--- config.mk ---
export PLATFORM = ihp-sg13g2
export DESIGN_NAME = pc_fetch_unit
export DESIGN_NICKNAME = d
export VERILOG_FILES = /design/src/rtl/mips_pkg.sv /design/src/rtl/next_pc_sel.sv /design/src/rtl/pc_fetch_unit.sv
export SDC_FILE = /design/constraint.sdc
export NUM_CORES = 1
export LEC_CHECK = 0
export ABC_CLOCK_PERIOD_IN_PS = 1900
export BUFFER_PORTS_ARGS = -buffer_cell sg13g2_buf_2
export CORE_UTILIZATION = 40
export CTS_BUF_LIST = sg13g2_buf_16
export CTS_CLUSTER_SIZE = 5
export DETAILED_ROUTE_END_ITERATION = 10
export PLACE_DENSITY = 0.72
export SKIP_CTS_REPAIR_TIMING = 1
export SKIP_LAST_GASP = 1
export SLEW_MARGIN = 10
export SYNTH_ARGS = -nofsm -noshare
export SYNTH_HDL_FRONTEND = slang
export SYNTH_SLANG_ARGS = --single-unit
--- constraint.sdc ---
create_clock -name clk -period 1.9 [get_ports clk]
set_clock_uncertainty 0.2 [all_clocks]
set_input_delay 0.19 -clock clk [delete_from_list [all_inputs] [get_ports clk]]
set_output_delay 0.19 -clock clk [all_outputs]
set_load 0.02 [all_outputs]
--- src/rtl/mips_pkg.sv ---
// mips_pkg
//
// Shared definitions for the MIPS datapath blocks.
//   ADDR_W               - width of every instruction address
//   DEFAULT_RESET_VECTOR - PC loaded while reset is asserted
//   DEFAULT_TRAP_VECTOR  - PC loaded when a misaligned redirect target is taken
//   pc_state_t           - fetch-stage sequencing state (BOOT, RUN)
//   is_misaligned()      - true when an address is not word aligned

package mips_pkg;

  localparam int ADDR_W = 32;

  localparam logic [ADDR_W-1:0] DEFAULT_RESET_VECTOR = 32'h0000_0000;
  localparam logic [ADDR_W-1:0] DEFAULT_TRAP_VECTOR  = 32'h0000_0080;

  typedef enum logic {
    BOOT = 1'b0,
    RUN  = 1'b1
  } pc_state_t;

  // Instructions are 32-bit words, so any target with low bits set cannot
  // be fetched and has to be turned into a trap instead.
  function automatic logic is_misaligned(input logic [ADDR_W-1:0] addr);
    return (addr[1:0] != 2'b00);
  endfunction

endpackage

--- src/rtl/next_pc_sel.sv ---
// next_pc_sel
//
// Purely combinational next-PC selection for the fetch stage.
//
// Ports:
//   pc_plus4    in  - sequential next PC from the external AddFour block
//   br_taken    in  - branch redirect request
//   br_target   in  - branch target
//   jump        in  - jump / jr redirect request (beats br_taken)
//   jump_target in  - jump target
//   pend_v      in  - pending-redirect buffer holds a target
//   pend_tgt    in  - pending-redirect target
//   redir_req   out - a redirect is requested this cycle
//   redir_tgt   out - arbitrated same-cycle redirect target
//   next_pc     out - PC to load if the fetch advances this cycle
//   take_trap   out - selected redirect target is misaligned
//   bad_tgt     out - the misaligned target (meaningful when take_trap=1)

module next_pc_sel
  import mips_pkg::*;
#(
  parameter logic [ADDR_W-1:0] TRAP_VECTOR = DEFAULT_TRAP_VECTOR
) (
  input  logic [ADDR_W-1:0] pc_plus4,
  input  logic              br_taken,
  input  logic [ADDR_W-1:0] br_target,
  input  logic              jump,
  input  logic [ADDR_W-1:0] jump_target,
  input  logic              pend_v,
  input  logic [ADDR_W-1:0] pend_tgt,
  output logic              redir_req,
  output logic [ADDR_W-1:0] redir_tgt,
  output logic [ADDR_W-1:0] next_pc,
  output logic              take_trap,
  output logic [ADDR_W-1:0] bad_tgt
);

  logic              use_redirect;
  logic [ADDR_W-1:0] chosen_tgt;

  // Jump outranks branch when both fire together; the branch target is
  // simply dropped, not queued behind the jump.
  always_comb begin
    redir_req = jump || br_taken;
    redir_tgt = jump ? jump_target : br_target;
  end

  // Priority: same-cycle redirect, then the pending buffer, then the
  // sequential PC. Only the redirect sources are alignment-checked;
  // pc_plus4 is trusted as delivered by AddFour.
  always_comb begin
    use_redirect = 1'b0;
    chosen_tgt   = pc_plus4;
    next_pc      = pc_plus4;
    take_trap    = 1'b0;
    bad_tgt      = '0;

    if (redir_req) begin
      use_redirect = 1'b1;
      chosen_tgt   = redir_tgt;
    end else if (pend_v) begin
      use_redirect = 1'b1;
      chosen_tgt   = pend_tgt;
    end

    if (use_redirect) begin
      if (is_misaligned(chosen_tgt)) begin
        next_pc   = TRAP_VECTOR;
        take_trap = 1'b1;
        bad_tgt   = chosen_tgt;
      end else begin
        next_pc = chosen_tgt;
      end
    end
  end

endmodule

--- src/rtl/pc_fetch_unit.sv ---
// pc_fetch_unit
//
// Program-counter stage of the single-cycle MIPS datapath. Holds the
// architectural PC, presents it to AddFour and to instruction memory, and
// picks the next PC from sequential, branch, jump or trap sources.
//
// Ports:
//   clk         in  - clock, all state updates on the rising edge
//   rst_n       in  - asynchronous active-low reset
//   pc          out - current PC (AddFour A input and imem address)
//   pc_plus4    in  - AddFour result, the sequential next PC
//   fetch_valid out - fetch request at pc is valid
//   fetch_ready in  - imem accepts the request
//   stall       in  - downstream hold, PC must not advance
//   br_taken    in  - branch redirect request
//   br_target   in  - branch target
//   jump        in  - jump / jr redirect request
//   jump_target in  - jump target
//   trap        out - one-cycle pulse after a misaligned target is taken
//   epc         out - offending target of the most recent trap

module pc_fetch_unit
  import mips_pkg::*;
#(
  parameter logic [ADDR_W-1:0] RESET_VECTOR = DEFAULT_RESET_VECTOR,
  parameter logic [ADDR_W-1:0] TRAP_VECTOR  = DEFAULT_TRAP_VECTOR
) (
  input  logic              clk,
  input  logic              rst_n,
  output logic [ADDR_W-1:0] pc,
  input  logic [ADDR_W-1:0] pc_plus4,
  output logic              fetch_valid,
  input  logic              fetch_ready,
  input  logic              stall,
  input  logic              br_taken,
  input  logic [ADDR_W-1:0] br_target,
  input  logic              jump,
  input  logic [ADDR_W-1:0] jump_target,
  output logic              trap,
  output logic [ADDR_W-1:0] epc
);

  pc_state_t         state;
  logic              advance;
  logic              pend_v;
  logic [ADDR_W-1:0] pend_tgt;
  logic              redir_req;
  logic [ADDR_W-1:0] redir_tgt;
  logic [ADDR_W-1:0] next_pc;
  logic              take_trap;
  logic [ADDR_W-1:0] bad_tgt;

  // The PC only moves when the stage is running, imem took the request
  // and nothing downstream is holding us.
  always_comb begin
    advance = (state == RUN) && fetch_ready && !stall;
  end

  next_pc_sel #(
    .TRAP_VECTOR (TRAP_VECTOR)
  ) u_next_pc_sel (
    .pc_plus4    (pc_plus4),
    .br_taken    (br_taken),
    .br_target   (br_target),
    .jump        (jump),
    .jump_target (jump_target),
    .pend_v      (pend_v),
    .pend_tgt    (pend_tgt),
    .redir_req   (redir_req),
    .redir_tgt   (redir_tgt),
    .next_pc     (next_pc),
    .take_trap   (take_trap),
    .bad_tgt     (bad_tgt)
  );

  // Sequencing: a single BOOT cycle after reset with no fetch request,
  // then RUN forever. fetch_valid is registered alongside the state so it
  // stays glitch-free and holds steady through stalls.
  always_ff @(posedge clk or negedge rst_n) begin
    if (!rst_n) begin
      state       <= BOOT;
      fetch_valid <= 1'b0;
    end else begin
      case (state)
        BOOT: begin
          state       <= RUN;
          fetch_valid <= 1'b1;
        end
        RUN: begin
          state       <= RUN;
          fetch_valid <= 1'b1;
        end
        default: begin
          state       <= BOOT;
          fetch_valid <= 1'b0;
        end
      endcase
    end
  end

  // Pending-redirect buffer. Any redirect that cannot be honoured this
  // cycle (BOOT, stall or imem not ready) is parked here, newest winning.
  // Every advance empties it: either the same-cycle redirect superseded
  // it, or it was the source of the new PC.
  always_ff @(posedge clk or negedge rst_n) begin
    if (!rst_n) begin
      pend_v   <= 1'b0;
      pend_tgt <= '0;
    end else if (advance) begin
      pend_v <= 1'b0;
    end else if (redir_req) begin
      pend_v   <= 1'b1;
      pend_tgt <= redir_tgt;
    end
  end

  // PC, trap pulse and EPC. trap is cleared every cycle it is not being
  // raised, which makes it a single-cycle pulse; epc keeps the last
  // offending target until the next trap overwrites it.
  always_ff @(posedge clk or negedge rst_n) begin
    if (!rst_n) begin
      pc   <= RESET_VECTOR;
      trap <= 1'b0;
      epc  <= '0;
    end else begin
      trap <= 1'b0;
      if (advance) begin
        pc <= next_pc;
        if (take_trap) begin
          trap <= 1'b1;
          epc  <= bad_tgt;
        end
      end
    end
  end

endmodule

==> impl_results.md <==
- Outcome: finished, violations left
- Violated checks: max-fanout violations
- ANT nets after route: 0
- Die Ht: 186 um
- Antenna fix cells: 0
- Insertion delay to the later sink of the worst-skew pair: between 0.2 and 0.25 ns
- Sequential cell fraction of total power: 53.6%
- Leftover overflow at the end of global routing: 0
- 1st-pass router iterations: 4
- Post-synthesis net count: between 600 and 700
- Startpoint of the worst register-to-register path: pend_v
- Maximum operating frequency: ~630 MHz
- Detailed placer's ending HPWL: between 15000 and 20000 um
- Yosys warning count: 1
- Leakage power: about 740 nW
- Cell-internal power: between 5 and 6 mW
- CP cell instances: nand3b_1 > a221oi_1 > a21oi_2 > buf_4 > buf_2 > mux2_1
- Start point of the worst min-delay path: jump_target[7]
- WP buf/inv: 2
- Total clock buffers created by CTS: 17
- Number of well taps: 0
- Horizontal die dimension: 186 um
- Max-fanout violation count: 1
- CP max stage delay: 0.27 ns
- Class of the tightest hold or removal check: in2reg
- Area of the core region: between 20000 and 25000 um^2
- Synth Cell Area: 9130 um^2
- Metal3 wire length: 9340 um
- Vias: between 4000 and 5000
- Slowest stage cell, crit path: a221oi_1
- Final number of max-transition violations: 0
- Largest fanout of any net on the critical path: 8
- Area share of the largest cell type after synthesis: 53.1%
- Overall power of the completed layout: 6.37 mW
- Unrepaired setup endpoints after global routing: no
- Cell count after synthesis: 542
- Mean instance size in the synthesized netlist: approximately 17 um^2
- Library cell occupying the most area in the post-synthesis netlist: dfrbpq_1
- Area of the die: ~35000 um^2
- Clock tree from TritonCTS: built
- Vias per std cell: 5.74
- IO buf count: 167
- Switching power of the nets: 1.30 mW
- Dominant delay contributor by cell family on the critical path: compound AO/OA/AOI/OAI gates
- Measured slew at the worst slew-check pin: ~0.28 ns
- Flop and latch count out of synthesis: 99
- Starting density of the core: 41.1%
- Arrival time reported for the critical path endpoint: 1.49 ns
- Final setup violation count: 0
- Predominant post-synthesis flop cell: dfrbpq_1
- Power Dens Cells: 544 nW/um^2
- Top cells by count, synth: dfrbpq_1 (99), nand2_1 (70), o21ai_1 (65)
- Flop-to-flop setup slack: 0.31 ns
- Share of cells above drive strength 1: 25.0%
- Critical path required time: approximately 1.8 ns
- Crit path kind: reg2reg
- Instance count after placement with tap cells included: 747
- Logic gate share of total power: 15.9%
- Maximum number of pins on one net before global-route repair: 17
- Sequential cell area in the final layout: 4850 um^2
- Fraction of the cycle the final worst path needs: approximately 84%
- Multi-input gate area in the final layout: ~3700 um^2
- CTS Buffer Depth: 2
- Dominant cell by count in the synthesized netlist: dfrbpq_1
- Critical Path Source Type: register
- # fillers: 1261
- Antenna violations before repair: 0
- Worst setup startpoint: pend_v
- Routability-driven placement congestion ratio: 0.545
- Slew Limit Headroom: 88.7%
- Global-route wire length before repair: 32400 um
- Total wire length: 21100 um
- I/O pin count: 168
- Total negative setup slack: 0 ns
- H-tree Lvls: 4
- Distinct cells, synth: 24
- Topmost layer with routed signal wires: Metal4
- Final hold violation count: 0
- Number of standard cells in the final layout excluding fillers: between 700 and 800
- Layout-stage area growth over the synthesis result: 28.3%
- Root buffer selected by CTS: buf_16
- Fraction of power spent switching nets: 20.5%
- Clock slew seen by the registers of the worst setup and hold paths: 0.03 ns
- Most area-consuming cells after synthesis: dfrbpq_1 (53%), o21ai_1 (6.5%), a21oi_1 (6.3%)
- Endpoint kind of the worst setup timing path: register
- Clock share of power: 30.5%
- Initial drt markers: 262
- Number of global-route vias before repair: 4770
- Max-cap violations: 0
- Post-route DRC violation count: 0
- Average wire per cell in the routed design: 27.1 um
- Maximum vdd drop: 0.00707 V
- Global routing usage summed across all routing layers: 8.21%
- Detailed-routed wire length on Metal4: 364 um
- Sink count of the clock tree: 99
- Metal2 wire length: 11400 um
- Number of rows in the core area: 39
- Shortest period the worst path allows: 1.59 ns
- Proportion of synthesized chip area in sequential cells: a little over half
- Net count, final: 870
[sequential cells by signal (all words and copies together), names as in the netlist]
| register | count |
|---|---|
| epc | 32 |
| pc | 32 |
| pend_tgt | 32 |
| pend_v | 1 |
| state | 1 |
| trap | 1 |
[cell type report]
type	count	area share, %
clock buffers	17	6.58
clock inverters	13	0.604
inverters	33	1.53
multi-input cells	367	31.5
flip-flops and latches	99	41.4
tie cells	1	0.0619
repair buffers	249	18.3
[cells in the final DEF, fill, tap and decap left out, drive strengths merged]
master       netlist  layout
buf               42     264
dfrbpq            99      99
nand2             70      70
o21ai             65      65
a21oi             64      64
inv               33      46
a22oi             32      32
a21o              31      31
mux2              31      31
nand2b            29      29
and2              29      29
nor2b              5       5
nor2               4       4
nand3b             3       3
dlygate4sd3        0       2
a221oi             1       1
nor3               1       1
nor4               1       1
nand3              1       1
tiehi              1       1
[power by group through the flow]
| stage | logic [mW] | registers, mW | clock network (mW) |
|---|---|---|---|
| after CTS | 1.02 | 3.42 | 1.97 |
| after global routing | 1.11 | 3.45 | 2.05 |
| after floorplan | 0.399 | 3.59 | 0 |
| after detailed placement | 1.02 | 3.44 | 0 |
| after global placement | 0.999 | 3.44 | 0 |
| final | 1.01 | 3.42 | 1.94 |
[layer usage]
layer | vias to the layer above | GRT usage, %
Metal2 | 2012 | 20.3
Metal3 | 75 | 13.2
Metal4 | 0 | 0
Metal1 | 2388 | -
Metal5 | - | 0
[metrics by stage]
step / cell area, um^2 / setup WS (ns) / hold WS [ns] / util [%]
3_3_place_gp: 10800 / 0.273 / 0.0718 / 48.8
4_1_cts: 11700 / 0.313 / -0.0641 / 52.6
2_1_floorplan: 9130 / 0.614 / 0.0626 / -
3_5_place_dp: 10800 / 0.226 / 0.0777 / 48.8
5_1_grt: 11700 / 0.215 / 0.0174 / 52.7
6_report: 11700 / 0.306 / 0.0191 / 52.7
[final timing paths]
| path | end | cells after the start |
|---|---|---|
| setup / recovery | epc[16] | 6 |
| hold / removal | pend_tgt[7] | 3 |
| setup reg to reg | epc[16] | 6 |
| hold reg to reg | pend_tgt[20] | 2 |
| max in group asynchronous | pend_tgt[8] | 3 |
| min in group asynchronous | pc[2] | 1 |
[worst min-delay path, delay by kind of cell]
family,cells,cell delay [ns]
buf+inv,1,0.07
compound gates,2,0.13
[kinds of logic after synthesis]
family          count (synthesis)  share of synthesized area, %
other cells                     1                        0.0795
simple gates                  143                          13.1
mux                            31                          6.16
buf+inv                        75                          6.42
compound gates                193                          21.1
flops                          99                          53.1
No activity file was read; power rests on OpenSTA's default activity.
